--- src/rtl/systolic_drain.sv ---
// Result drain for the systolic array: removes the weight-stationary column skew
// from the bottom-row sum bus and queues aligned result rows behind a valid/ready stream.
module systolic_drain #(
  parameter int unsigned SUM_WIDTH      = 16,
  parameter int unsigned SYSTOLIC_WIDTH = 4,
  parameter int unsigned FIFO_DEPTH     = 8,
  parameter int unsigned CNT_WIDTH      = 8
) (
  input  logic                                clk,
  input  logic                                rst_n,
  input  logic [SYSTOLIC_WIDTH*SUM_WIDTH-1:0] sum_in,
  input  logic                                mode,
  input  logic                                start,
  input  logic [CNT_WIDTH-1:0]                row_count,
  input  logic [CNT_WIDTH-1:0]                first_lat,
  output logic [SYSTOLIC_WIDTH*SUM_WIDTH-1:0] out_data,
  output logic                                out_valid,
  input  logic                                out_ready,
  output logic                                busy,
  output logic                                done,
  output logic                                overflow
);

  localparam int unsigned W  = SYSTOLIC_WIDTH;
  localparam int unsigned RW = W * SUM_WIDTH;
  localparam int unsigned AW = (FIFO_DEPTH > 1) ? $clog2(FIFO_DEPTH) : 1;
  localparam int unsigned OW = AW + 1;
  localparam int unsigned DW = CNT_WIDTH + 1;

  typedef enum logic [1:0] {S_IDLE, S_WAIT, S_CAPTURE} state_e;

  state_e               state_q, state_d;
  logic [DW-1:0]        cnt_q, cnt_d;
  logic [CNT_WIDTH-1:0] rem_q, rem_d;
  logic                 mode_q, mode_d;
  logic                 done_q, done_d;
  logic                 busy_q, busy_d;
  logic                 ovf_q, ovf_d;
  logic                 ovf_clr, wr_en;
  logic [DW-1:0]        lat_eff, delay;

  logic [RW-1:0]        direct_row, skew_row, wr_row;
  logic [RW-1:0]        mem_q [FIFO_DEPTH];
  logic [AW-1:0]        wr_q, rd_q;
  logic [OW-1:0]        count_q, count_d;
  logic                 valid_q;
  logic                 full, pop, push, drop;

  // Per-column deskew: column k is delayed by W-1-k cycles so all columns of a row line up.
  for (genvar k = 0; k < W; k++) begin : g_col
    localparam int unsigned DEP = W - 1 - k;
    logic [SUM_WIDTH-1:0] col;
    assign col = sum_in[(W-1-k)*SUM_WIDTH +: SUM_WIDTH];
    assign direct_row[k*SUM_WIDTH +: SUM_WIDTH] = col;
    if (DEP == 0) begin : g_nodly
      assign skew_row[k*SUM_WIDTH +: SUM_WIDTH] = col;
    end else begin : g_dly
      logic [DEP*SUM_WIDTH-1:0] chain_q;
      always_ff @(posedge clk or negedge rst_n) begin
        if (!rst_n) chain_q <= '0;
        else        chain_q <= (DEP*SUM_WIDTH)'({chain_q, col});
      end
      assign skew_row[k*SUM_WIDTH +: SUM_WIDTH] = chain_q[DEP*SUM_WIDTH-1 -: SUM_WIDTH];
    end
  end

  assign wr_row  = mode_q ? direct_row : skew_row;
  assign lat_eff = (first_lat == '0) ? DW'(1) : DW'(first_lat);
  assign delay   = lat_eff + (mode ? DW'(0) : DW'(W - 1));

  // Control FSM: wait out the pipeline latency, then write one row per cycle.
  always_comb begin
    state_d = state_q;
    cnt_d   = cnt_q;
    rem_d   = rem_q;
    mode_d  = mode_q;
    done_d  = 1'b0;
    ovf_clr = 1'b0;
    wr_en   = 1'b0;
    case (state_q)
      S_IDLE: begin
        if (start) begin
          mode_d  = mode;
          ovf_clr = 1'b1;
          if (row_count == '0) begin
            done_d = 1'b1;
          end else begin
            rem_d = row_count;
            if (delay == DW'(1)) begin
              state_d = S_CAPTURE;
            end else begin
              cnt_d   = delay - DW'(2);
              state_d = S_WAIT;
            end
          end
        end
      end
      S_WAIT: begin
        if (cnt_q == '0) state_d = S_CAPTURE;
        else             cnt_d   = cnt_q - DW'(1);
      end
      S_CAPTURE: begin
        wr_en = 1'b1;
        if (rem_q == CNT_WIDTH'(1)) begin
          state_d = S_IDLE;
          done_d  = 1'b1;
        end else begin
          rem_d = rem_q - CNT_WIDTH'(1);
        end
      end
      default: state_d = S_IDLE;
    endcase
    busy_d = (state_d != S_IDLE) || done_d;
  end

  // A full FIFO still accepts a row when the head is popped on the same edge.
  assign full    = (count_q == OW'(FIFO_DEPTH));
  assign pop     = valid_q && out_ready;
  assign push    = wr_en && (!full || pop);
  assign drop    = wr_en && full && !pop;
  assign count_d = count_q + OW'(push) - OW'(pop);
  assign ovf_d   = ovf_clr ? 1'b0 : (ovf_q || drop);

  always_ff @(posedge clk or negedge rst_n) begin
    if (!rst_n) begin
      state_q <= S_IDLE;
      cnt_q   <= '0;
      rem_q   <= '0;
      mode_q  <= 1'b0;
      done_q  <= 1'b0;
      busy_q  <= 1'b0;
      ovf_q   <= 1'b0;
    end else begin
      state_q <= state_d;
      cnt_q   <= cnt_d;
      rem_q   <= rem_d;
      mode_q  <= mode_d;
      done_q  <= done_d;
      busy_q  <= busy_d;
      ovf_q   <= ovf_d;
    end
  end

  // Result FIFO storage and pointers; storage is cleared so the head reads 0 after reset.
  always_ff @(posedge clk or negedge rst_n) begin
    if (!rst_n) begin
      for (int unsigned i = 0; i < FIFO_DEPTH; i++) mem_q[AW'(i)] <= '0;
      wr_q    <= '0;
      rd_q    <= '0;
      count_q <= '0;
      valid_q <= 1'b0;
    end else begin
      if (push) begin
        mem_q[wr_q] <= wr_row;
        wr_q        <= wr_q + AW'(1);
      end
      if (pop) rd_q <= rd_q + AW'(1);
      count_q <= count_d;
      valid_q <= (count_d != '0);
    end
  end

  assign out_data  = mem_q[rd_q];
  assign out_valid = valid_q;
  assign busy      = busy_q;
  assign done      = done_q;
  assign overflow  = ovf_q;

endmodule
--- config.mk ---
export PLATFORM = ihp-sg13g2
export DESIGN_NAME = systolic_drain
export DESIGN_NICKNAME = d
export VERILOG_FILES = /design/src/rtl/systolic_drain.sv
export SDC_FILE = /design/constraint.sdc
export NUM_CORES = 1
export LEC_CHECK = 0
export ABC_AREA = 1
export BUFFER_PORTS_ARGS = -buffer_cell sg13g2_buf_2
export CAP_MARGIN = 20
export CORE_UTILIZATION = 55
export CTS_CLUSTER_DIAMETER = 100
export DETAILED_ROUTE_END_ITERATION = 7
export GPL_TIMING_DRIVEN = 0
export PLACE_DENSITY_LB_ADDON = 0.05
export SLEW_MARGIN = 20
export SYNTH_ARGS = -nofsm -noshare
export SYNTH_HDL_FRONTEND = slang
export SYNTH_SLANG_ARGS = --single-unit
--- constraint.sdc ---
create_clock -name clk -period 1.98 [get_ports clk]
set_input_delay 0.198 -clock clk [delete_from_list [all_inputs] [get_ports clk]]
set_output_delay 0.198 -clock clk [all_outputs]
set_load 0.005 [all_outputs]
* Word level (Yosys, flattened, before mapping)
Index checks and enable logic that the tools add are counted.
Widths: inputs -> output; s select.
** Operators by class
- Eq/ne operators :: 10
- $add $sub $neg :: 8
- Muxes and demuxes :: 32
- Order comparisons :: 3
- Bitwise operators :: 2
- Reductions and logical operators :: 21
** Operator list (number)
- $bwmux 512 :: 1
- $bmux 64 s3 :: 1
- $demux 64 s3 :: 1
- $mux 64 :: 3
- $mux 48 :: 1
- $mux 9 :: 4
- $mux 8 :: 4
- $pmux 9 s2 :: 1
- $logic_not 8->1 :: 2
- $pmux 8 s2 :: 1
- $mux 2 :: 6
- $ne 2x2->1 const B :: 5
- $add 8x2->9 :: 1
- $eq 9x1->1 const B :: 1
- $logic_not 9->1 :: 1
- $sub 9x1->9 const B :: 1
- $sub 9x2->9 const B :: 1
- $eq 8x1->1 const B :: 1
- $ge 4x4->1 const B :: 2
- $not 3->4 :: 2
- $sub 8x1->8 const B :: 1
- $mux 1 :: 7
- $add 3x1->3 const B :: 2
- $pmux 2 s3 :: 1
- 16 further kinds :: 25
** Storage, ports and cells
- Input bits :: 85
- Output and inout port bits :: 68
- Word-level logic and storage cells :: 98
- Flip-flop bits (word level) :: 642

* Depth between registers and ports, before layout
Gate-level depths: netlist of run 1.
- Depth after elaboration :: 10
- Mapped depth :: 20

* Worst setup path before layout of run 1
No wires, ideal clock.
- Kind :: input -> register
- Start point :: in first_lat[5]
- End point :: reg busy_q (netlist: busy)
- Stages on the path :: 19
- Arrival :: 1.478 ns
- Path slack :: 0.380 ns
- Cell sequence :: buf_16 nor2_2 nand2_2 nor2_2 nor2b_2 nand2_2 nand4_1 buf_4 nor2b_2 nand2_2 xnor2_1 nor2_2 nand2_2 nand2_2 nand2_2 buf_8 buf_16 nor2_2 nand2_2
** On the way
- Longest elaborated chain between the ends :: 10
** RTL lines
- from (decl) :: line 15 : input logic [CNT_WIDTH-1:0] first_lat,
- $logic_not 8->1 :: line 68 : assign lat_eff = (first_lat == '0) ? DW'(1) : DW'(first_lat);
- $mux 8 * :: line 68
- $add 8x2->9 * :: line 69 : assign delay = lat_eff + (mode ? DW'(0) : DW'(W - 1));
- $eq 9x1->1 * :: line 89 : if (delay == DW'(1)) begin
- $mux 2 * :: line 89
- $mux 2 * :: line 85 : if (row_count == '0) begin
- $mux 2 * :: line 82 : if (start) begin
- $pmux 2 s3 * :: line 80 : case (state_q)
- net state_d[0] :: line 32 : state_e state_q, state_d;
- $reduce_bool 2->1 * :: line 113 : busy_d = (state_d != S_IDLE) || done_d;
- $logic_or 1x1->1 * :: line 113
- net busy_d :: line 37 : logic busy_q, busy_d;
- to (signal assigned) :: line 139 : busy_q <= busy_d;
- to (decl) :: line 37
The timed path passes the listed nets; every way through them passes the cells marked *.
A chain may end at the register's enable or synchronous reset.

* Final worst setup path of run 1
- Start point :: reg count_q[0]
- End point :: reg mem_q[72] (netlist bit)
** On the way
- Longest elaborated chain between the ends :: 4
** RTL lines
- from (decl) :: line 45 : logic [OW-1:0] count_q, count_d;
- from (signal assigned) :: line 158 : count_q <= count_d;
- $eq 4x4->1 :: line 117 : assign full = (count_q == OW'(FIFO_DEPTH));
- $logic_not 1->1 :: line 119 : assign push = wr_en && (!full || pop);
- $logic_or 1x1->1 :: line 119
- $logic_and 1x1->1 :: line 119
- to (signal, indexed assignment) :: line 154 : mem_q[wr_q] <= wr_row;
- to (decl) :: line 43 : logic [RW-1:0] mem_q [FIFO_DEPTH];
No other way between the ends.

==> results of run 1 <==
-- metrics by stage --
step | total power (W) | area, µm² | util
2_1_floorplan | 0.02190 | 51760 | -
3_3_place_gp | 0.02675 | 53110 | 0.5735
3_5_place_dp | 0.02733 | 55190 | 0.5960
4_1_cts | 0.04096 | 62400 | 0.6738
5_1_grt | 0.04248 | 62740 | 0.6775
6_report | 0.04146 | 62740 | 0.6775
-- power by group --
part,internal [W],switching (W)
clock network,0.00835,0.00409
logic,0.00399,0.00718
registers,0.0177,0.000150
total,0.0300,0.0114
-- synthesized netlist by cell type --
| cell | number |
|---|---|
| buf_2 | 29 |
| mux2_1 | 305 |
| buf_16 | 2 |
| and2_1 | 1 |
| dfrbpq_1 | 642 |
| xnor2_1 | 18 |
| nand2_1 | 253 |
| nor3_2 | 2 |
| nor2_2 | 6 |
| buf_1 | 204 |
| nand2_2 | 12 |
| nand3_1 | 22 |
| nor2_1 | 190 |
| nand2b_1 | 22 |
| nor3_1 | 7 |
| a21o_1 | 5 |
| o21ai_1 | 294 |
| a21oi_1 | 248 |
| nor2b_1 | 16 |
| buf_8 | 3 |
| inv_2 | 2 |
| nand4_1 | 3 |
| inv_1 | 214 |
| a22oi_1 | 65 |
| a221oi_1 | 97 |
| nor4_1 | 6 |
| xor2_1 | 3 |
| nor2b_2 | 2 |
| buf_4 | 7 |
-- area by class of cell --
class | instances | area share
buffer | 239 | 0.03771
clock buffer | 114 | 0.08242
inverter | 216 | 0.01891
multi-input combinational | 1577 | 0.2742
sequential | 642 | 0.5013
timing repair buffer | 491 | 0.08537
-- path summary, 6_finish.rpt --
check / from / end / depth (start not counted)
setup / recovery: count_q[0] / mem_q[72] / 11
hold / removal: mode / mode_q / 3
setup reg to reg: count_q[0] / mem_q[72] / 11
hold reg to reg: g_col[0].g_dly.chain_q[1] / g_col[0].g_dly.chain_q[17] / 0
max in group asynchronous: rst_n / mem_q[24] / 6
min in group asynchronous: rst_n / mem_q[476] / 4
-- registers in the layout, summed over array words and instances, names as in the netlist, 2 cells and up --
signal,count
cnt_q,9
count_q,4
g_col.g_dly.chain_q,96
mem_q,512
rd_q,3
rem_q,8
state_q,2
wr_q,3
-- critical path: stages, from the launching register on --
cell and delay, ns:
dfrbpq_1 0.16, buf_1 0.11, nor3_1 0.10, nand3_1 0.13
nand2_2 0.10, nor2_1 0.08, nand2_1 0.06, buf_1 0.17
buf_2 0.25, buf_2 0.19, buf_2 0.23, mux2_1 0.21
-- cell families after synthesis --
group	Yosys count
AND/OR/NAND/NOR	542
AO/OA/AOI/OAI	709
XOR/XNOR	21
flip-flops	642
buffers and inverters	461
multiplexers	305
-- per-layer routing --
layer	vias up	global-route usage	share of wire
Metal1	10861	-	-
Metal2	11753	0.3866	0.45
Metal3	1431	0.2687	0.45
Metal4	108	0.02104	0.090
Metal5	-	0.004864	0.011
-- repair_timing --
item,4_1_cts,5_1_grt
setup buffers,1,6
pin swaps,13,13
resized for setup,304,66
setup endpoints to repair,465,354
cloned,0,0
hold endpoints to repair,48,0
hold buffers,48,0
==> results.md, run 1 <==
- Final WL: 152.1 mm
- LEAKAGE: 2372 nW
- Num CTS Buffers: 98
- Die height: 341.8 µm
- Chip Width: 341.8 µm
- Tap cells: 0
- Remaining Overflow, GRT: 0
- FMAX: 520.6 MHz
- Worst Path Arrival: 2.14 ns
- Core area: 92610 µm²
- Syn_area_per_cell: 19.31 µm²
- First-pass GRT wire length: 211.7 mm
- DR DRC count: 0
- Latest clock arrival within the worst-skew pair: 0.35 ns
- Max-fanout violation count: 1
- Post-synthesis compound-gate area fraction: 0.1371
- Share of cells above drive strength 1: 0.1622
- RSZ-0062 raised after global routing: true
- Routed Antenna Nets: 0
- Maxcap violations: 0
- Final Hold Viols: 0
- Final Cycle Share: 0.9701
- Xor-xnor portion of the synthesized cell area: 0.005890
- Yosys top cell by area: dfrbpq_1
- Post-route minimum period: 1.921 ns
- Nets: 3350
- Initial DRC Count: 2201
- Setup-failing EPs final: 0
- Clk slew on worst S/H paths: 0.02 ns
- Vias in the first global route: 23618
- Largest net degree at the start of global routing: 17
- CP startpoint kind: flop
- Wire length on Metal2: 68.29 mm
- Synth cell types: 29
- CTS tree: built
- RePlAce Congestion: 0.4848
- Die area: 116800 µm²
- Storage element area: 31450 µm²
- Max_slew headroom: 0.7802
- DR vias/cell: 7.366
- R2R Setup Slk: 0.06 ns
- IO Pins: 153
- Worst Hold Margin: 0.08025 ns
- Clock skew: 0.008855 ns
- Violated checks: fanout limit
- Mux cell area share after synthesis: 0.1069
- DR pass1 iterations: 5
- IO buf count: 149
- Largest family of logic cells by synthesized area: compound AO/OA/AOI/OAI gates
- # H-tree levels: 4
- Metal4 wire length: 13.75 mm
- Yosys warnings: 1
- Nature of the critical path endpoint: flop
- Tightest Pin Transition: 0.5512 ns
- Ranking of synthesized cells by area: dfrbpq_1 61%, mux2_1 11%, o21ai_1 5.2%, a21oi_1 4.3%, nand2_1 3.5%
- Multi-input gate area: 17210 µm²
- Worst Path Required: 2.20 ns
- Cell Pwr Density: 660.8 nW/µm²
- P&R area growth vs syn: 21.22%
- Clock Sink Count: 642
- N_diodes: 0
- Root Driver: buf_16
- Largest buffer count on any clock path: 3
- Layout Cells excl Fill: 3279
- Fill count: 4156
- Overall routing resource usage: 0.1673
- Netlist Area Pre-Place: 51760 µm²
- Initial cell density of the core: 0.5589
- Most frequent cells in the layout: 640 x dfrbpq_1, 313 x buf_1, 305 x mux2_1
- Drt wl/cell: 46.37 µm
- Detailed-route via count: 24153
- Outcome: finished with violations
- Inst Count DP: 3116
- Metal3 routed WL: 68.29 mm
- Setup Total Neg Slack: 0 ns
- FF+latch count, synth: 642
- Commonest non-fill, non-tap cell in the layout: dfrbpq_1
- Num rows: 80
- Post-synthesis simple-gate area fraction: 0.08085
- Max VDD drop: 0.01103 V
- Antenna violations before repair: 0
- Dpl ws: -0.8480 ns
- Setup CP Type: reg2reg
- Hold crit path type: in2reg
- Sequential area share after synthesis: 0.6077
- Worst-path fanout max: 8
- Synthesized Nets: 2765
- Post-Synthesis Cells: 2680
- Top cell type's share of synthesized area: 0.6077
- Setup ws final: 0.05926 ns
- Hpwl dp: 114.6 mm
- Slew Limit Fails: 0
No activity file was read; power rests on OpenSTA's default activity.
==> run 2, diff against run 1 <==
--- a/config.mk
+++ b/config.mk
@@ -12,7 +12,7 @@
 export CTS_CLUSTER_DIAMETER = 100
 export DETAILED_ROUTE_END_ITERATION = 7
 export GPL_TIMING_DRIVEN = 0
-export PLACE_DENSITY_LB_ADDON = 0.05
+export PLACE_DENSITY = 0.76
 export SLEW_MARGIN = 20
 export SYNTH_ARGS = -nofsm -noshare
 export SYNTH_HDL_FRONTEND = slang
==> results.md, run 2 (same netlist as run 1, synthesis figures left out) <==
- Detailed-route via count: 25098 (was 24153)
- Crit path max-delay family: buffers and inverters (unchanged)
- Worst Hold Margin: 0.08147 ns (was 0.08025 ns)
- Hold Path Cell Cnt: 3 (unchanged)
- Core area: 92610 µm² (unchanged)
- Outcome: finished with violations (unchanged)
- Latest clock arrival within the worst-skew pair: 0.34 ns (was 0.35 ns)
- Root Driver: buf_16 (unchanged)
- Max reg flops: 512 (unchanged)
- Antenna violations before repair: 0 (unchanged)
- Worst Hold Path EP: mode_q (unchanged)
- Die height: 341.8 µm (unchanged)
- Most frequent cell on the critical path: buf_1 (was buf_2)
- First-pass GRT wire length: 210.4 mm (was 211.7 mm)
- Most flop-heavy register: mem_q (unchanged)
- Cell Pwr Density: 654.6 nW/µm² (was 660.8 nW/µm²)
- Drt wl/cell: 46.14 µm (was 46.37 µm)
- Clk pwr share: 0.300 (about the same)
- P&R area growth vs syn: 21.51% (was 21.22%)
- Hold crit path type: in2reg (unchanged)
- Worst-path fanout max: 6 (was 8)
- CP max-delay cell: dfrbpq_1 (was buf_2)
- RePlAce Congestion: 0.5070 (was 0.4848)
- Most frequent cells in the layout: 641 x dfrbpq_1, 312 x buf_1, 305 x mux2_1 (was 640 x dfrbpq_1, 313 x buf_1, 305 x mux2_1)
- DR DRC count: 0 (unchanged)
- DR pass1 iterations: 5 (unchanged)
- Internal power: 0.02987 W (was 0.03004 W)
- DR vias/cell: 7.605 (was 7.366)
- R2r worst-path depth: 21 (was 11)
- CP startpoint kind: flop (unchanged)
- Worst reg2reg startpoint: out_valid (was count_q[0])
- Slew Limit Fails: 0 (unchanged)
- Biggest regs: mem_q x512, g_col.g_dly.chain_q x96, cnt_q x9 (unchanged)
- Nets: 3370 (was 3350)
- Max VDD drop: 0.02131 V (was 0.01103 V)
- LEAKAGE: 2423 nW (was 2372 nW)
- Hold Startpoint: mode (unchanged)
- Share of cells above drive strength 1: 0.1673 (was 0.1622)
- Setup Total Neg Slack: -0.03680 ns (was 0 ns)
- Post-route minimum period: 2.017 ns (was 1.921 ns)
- Die area: 116800 µm² (unchanged)
- Max_slew headroom: 0.7803 (was 0.7802)
- Maxcap violations: 0 (unchanged)
- # H-tree levels: 4 (unchanged)
- Slowest stage delay, CP: 0.21 ns (was 0.25 ns)
- Crit path cell chain: nand2_2 > nand3_1 > buf_1 > buf_1 > buf_1 > buf_1 > buf_1 > buf_1 > buf_1 > buf_1 > buf_1 > buf_1 > buf_1 > buf_1 > buf_1 > buf_1 > buf_1 > buf_1 > buf_1 > nand2b_1 > a21oi_1 (was buf_1 > nor3_1 > nand3_1 > nand2_2 > nor2_1 > nand2_1 > buf_1 > buf_2 > buf_2 > buf_2 > mux2_1)
- Hpwl dp: 111.6 mm (was 114.6 mm)
- Remaining Overflow, GRT: 0 (unchanged)
- Num rows: 80 (unchanged)
- Routed Antenna Nets: 0 (unchanged)
- IO buf count: 149 (unchanged)
- Comb pwr share: 0.265 (was 0.269)
- Final Hold Viols: 0 (unchanged)
- Largest buffer count on any clock path: 3 (unchanged)
- Final Cycle Share: 1.019 (was 0.9701)
- Initial DRC Count: 2779 (was 2201)
- Worst Path Arrival: 2.23 ns (was 2.14 ns)
- Num CTS Buffers: 98 (unchanged)
- Net Sw Frac: 0.2743 (was 0.2754)
- N_diodes: 0 (unchanged)
- Initial cell density of the core: 0.5589 (unchanged)
- Setup-failing EPs final: 1 (was 0)
- R2R Setup Slk: -0.04 ns (was 0.06 ns)
- FMAX: 495.8 MHz (was 520.6 MHz)
- Commonest non-fill, non-tap cell in the layout: dfrbpq_1 (unchanged)
- FF-to-FF End: overflow (was mem_q[72])
- Fill count: 3825 (was 4156)
- Clock skew: 0.007432 ns (was 0.008855 ns)
- IO Pins: 153 (unchanged)
- Clock Sink Count: 642 (unchanged)
- CTS tree: built (unchanged)
- Final WL: 152.3 mm (was 152.1 mm)
- Sequential share of power: 0.434 (was 0.431)
- Tightest Pin Transition: 0.5508 ns (was 0.5512 ns)
- Setup CP Type: reg2reg (unchanged)
- Nature of the critical path endpoint: flop (unchanged)
- Setup ws final: -0.03680 ns (was 0.05926 ns)
- Worst Path Required: 2.20 ns (about the same)
- Violated checks: fanout limit, setup timing (was fanout limit)
- WP buf/inv: 17 (was 5)
- RSZ-0062 raised after global routing: true (unchanged)
- Max-fanout violation count: 1 (unchanged)
- Tap cells: 0 (unchanged)
- Chip Width: 341.8 µm (unchanged)
- Vias in the first global route: 23791 (was 23618)
- Clk slew on worst S/H paths: 0.02 ns (about the same)
- Largest net degree at the start of global routing: 17 (unchanged)
- P_sw: 0.01129 W (was 0.01142 W)
- Overall routing resource usage: 0.1642 (was 0.1673)
run 2: cell count changes in the layout (fill, tap and decap cells not counted), moves of 2 or more:
cell,before,now
a21oi_1,240,242
a21oi_2,8,6
buf_2,251,263
buf_4,53,68
buf_8,61,55
nand2_1,247,249
nand2_2,18,16
nor2_1,186,184
nor2_2,10,12
nor3_1,6,4
nor3_2,3,5
run 2: layout make-up:
class / instances / area (µm²) / area share
multi-input combinational: 1577 / 17210 / 0.2736
clock buffer: 113 / 5126 / 0.08150
buffer: 239 / 2322 / 0.03693
clock inverter: 2 / 18.14 / 0.0002885
inverter: 216 / 1185 / 0.01884
sequential: 642 / 31450 / 0.5001
timing repair buffer: 511 / 5577 / 0.08869
run 2: stage by stage:
step	setup WS, ns	util	instances	instance area (µm²)	total power (W)
2_1_floorplan	0.3799	-	2680	51760	0.02190
3_3_place_gp	-6.080	0.5735	2829	53110	0.02646
3_5_place_dp	-0.7415	0.5965	3123	55240	0.02706
4_1_cts	-0.007947	0.6735	3284	62370	0.04053
5_1_grt	-0.1489	0.6791	3300	62890	0.04201
6_report	-0.03680	0.6791	3300	62890	0.04117
run 2: power by group through the flow:
stage	clock network [W]	logic, W	registers (W)
floorplan	0	0.00395	0.0179
global placement	0	0.00808	0.0184
detailed placement	0	0.00908	0.0180
CTS	0.0123	0.0104	0.0179
global route	0.0127	0.0114	0.0179
finish	0.0124	0.0109	0.0179
run 2: routing by layer:
metal,up-vias,global-route usage,routed length (µm)
Metal5,-,0.004249,2594
Metal4,175,0.03575,21400
Metal2,11982,0.3740,63900
Metal1,10894,-,-
Metal3,2047,0.2564,64380
run 2: timing repair:
item / in CTS / in global routing
hold buffers: 48 / 0
pin swaps: 11 / 10
endpoints found under the setup margin: 480 / 411
cloned: 0 / 0
setup buffers: 0 / 20
gates resized for setup: 300 / 92
hold endpoints to repair: 48 / 0
run 2: how the worst max path moves through the flow:
| stage | start | endpoint | slack (ns) | cells after the start |
|---|---|---|---|---|
| 6_report | out_valid | overflow | -0.04 | 21 |
| 2_1_floorplan | first_lat[5] | busy | 0.38 | 19 |
| 3_5_place_dp | rd_q[1] | out_data[54] | -0.74 | 11 |
| 4_1_cts | count_q[0] | mem_q[420] | -0.008 | 10 |
| 3_3_place_gp | rst_n | mem_q[304] | -6.08 | 1 |
| 5_1_grt | out_valid | overflow | -0.15 | 21 |
run 2: worst min-delay path: stages:
cell,delay (ns)
buf_2,0.06
inv_2,0.06
o21ai_1,0.07
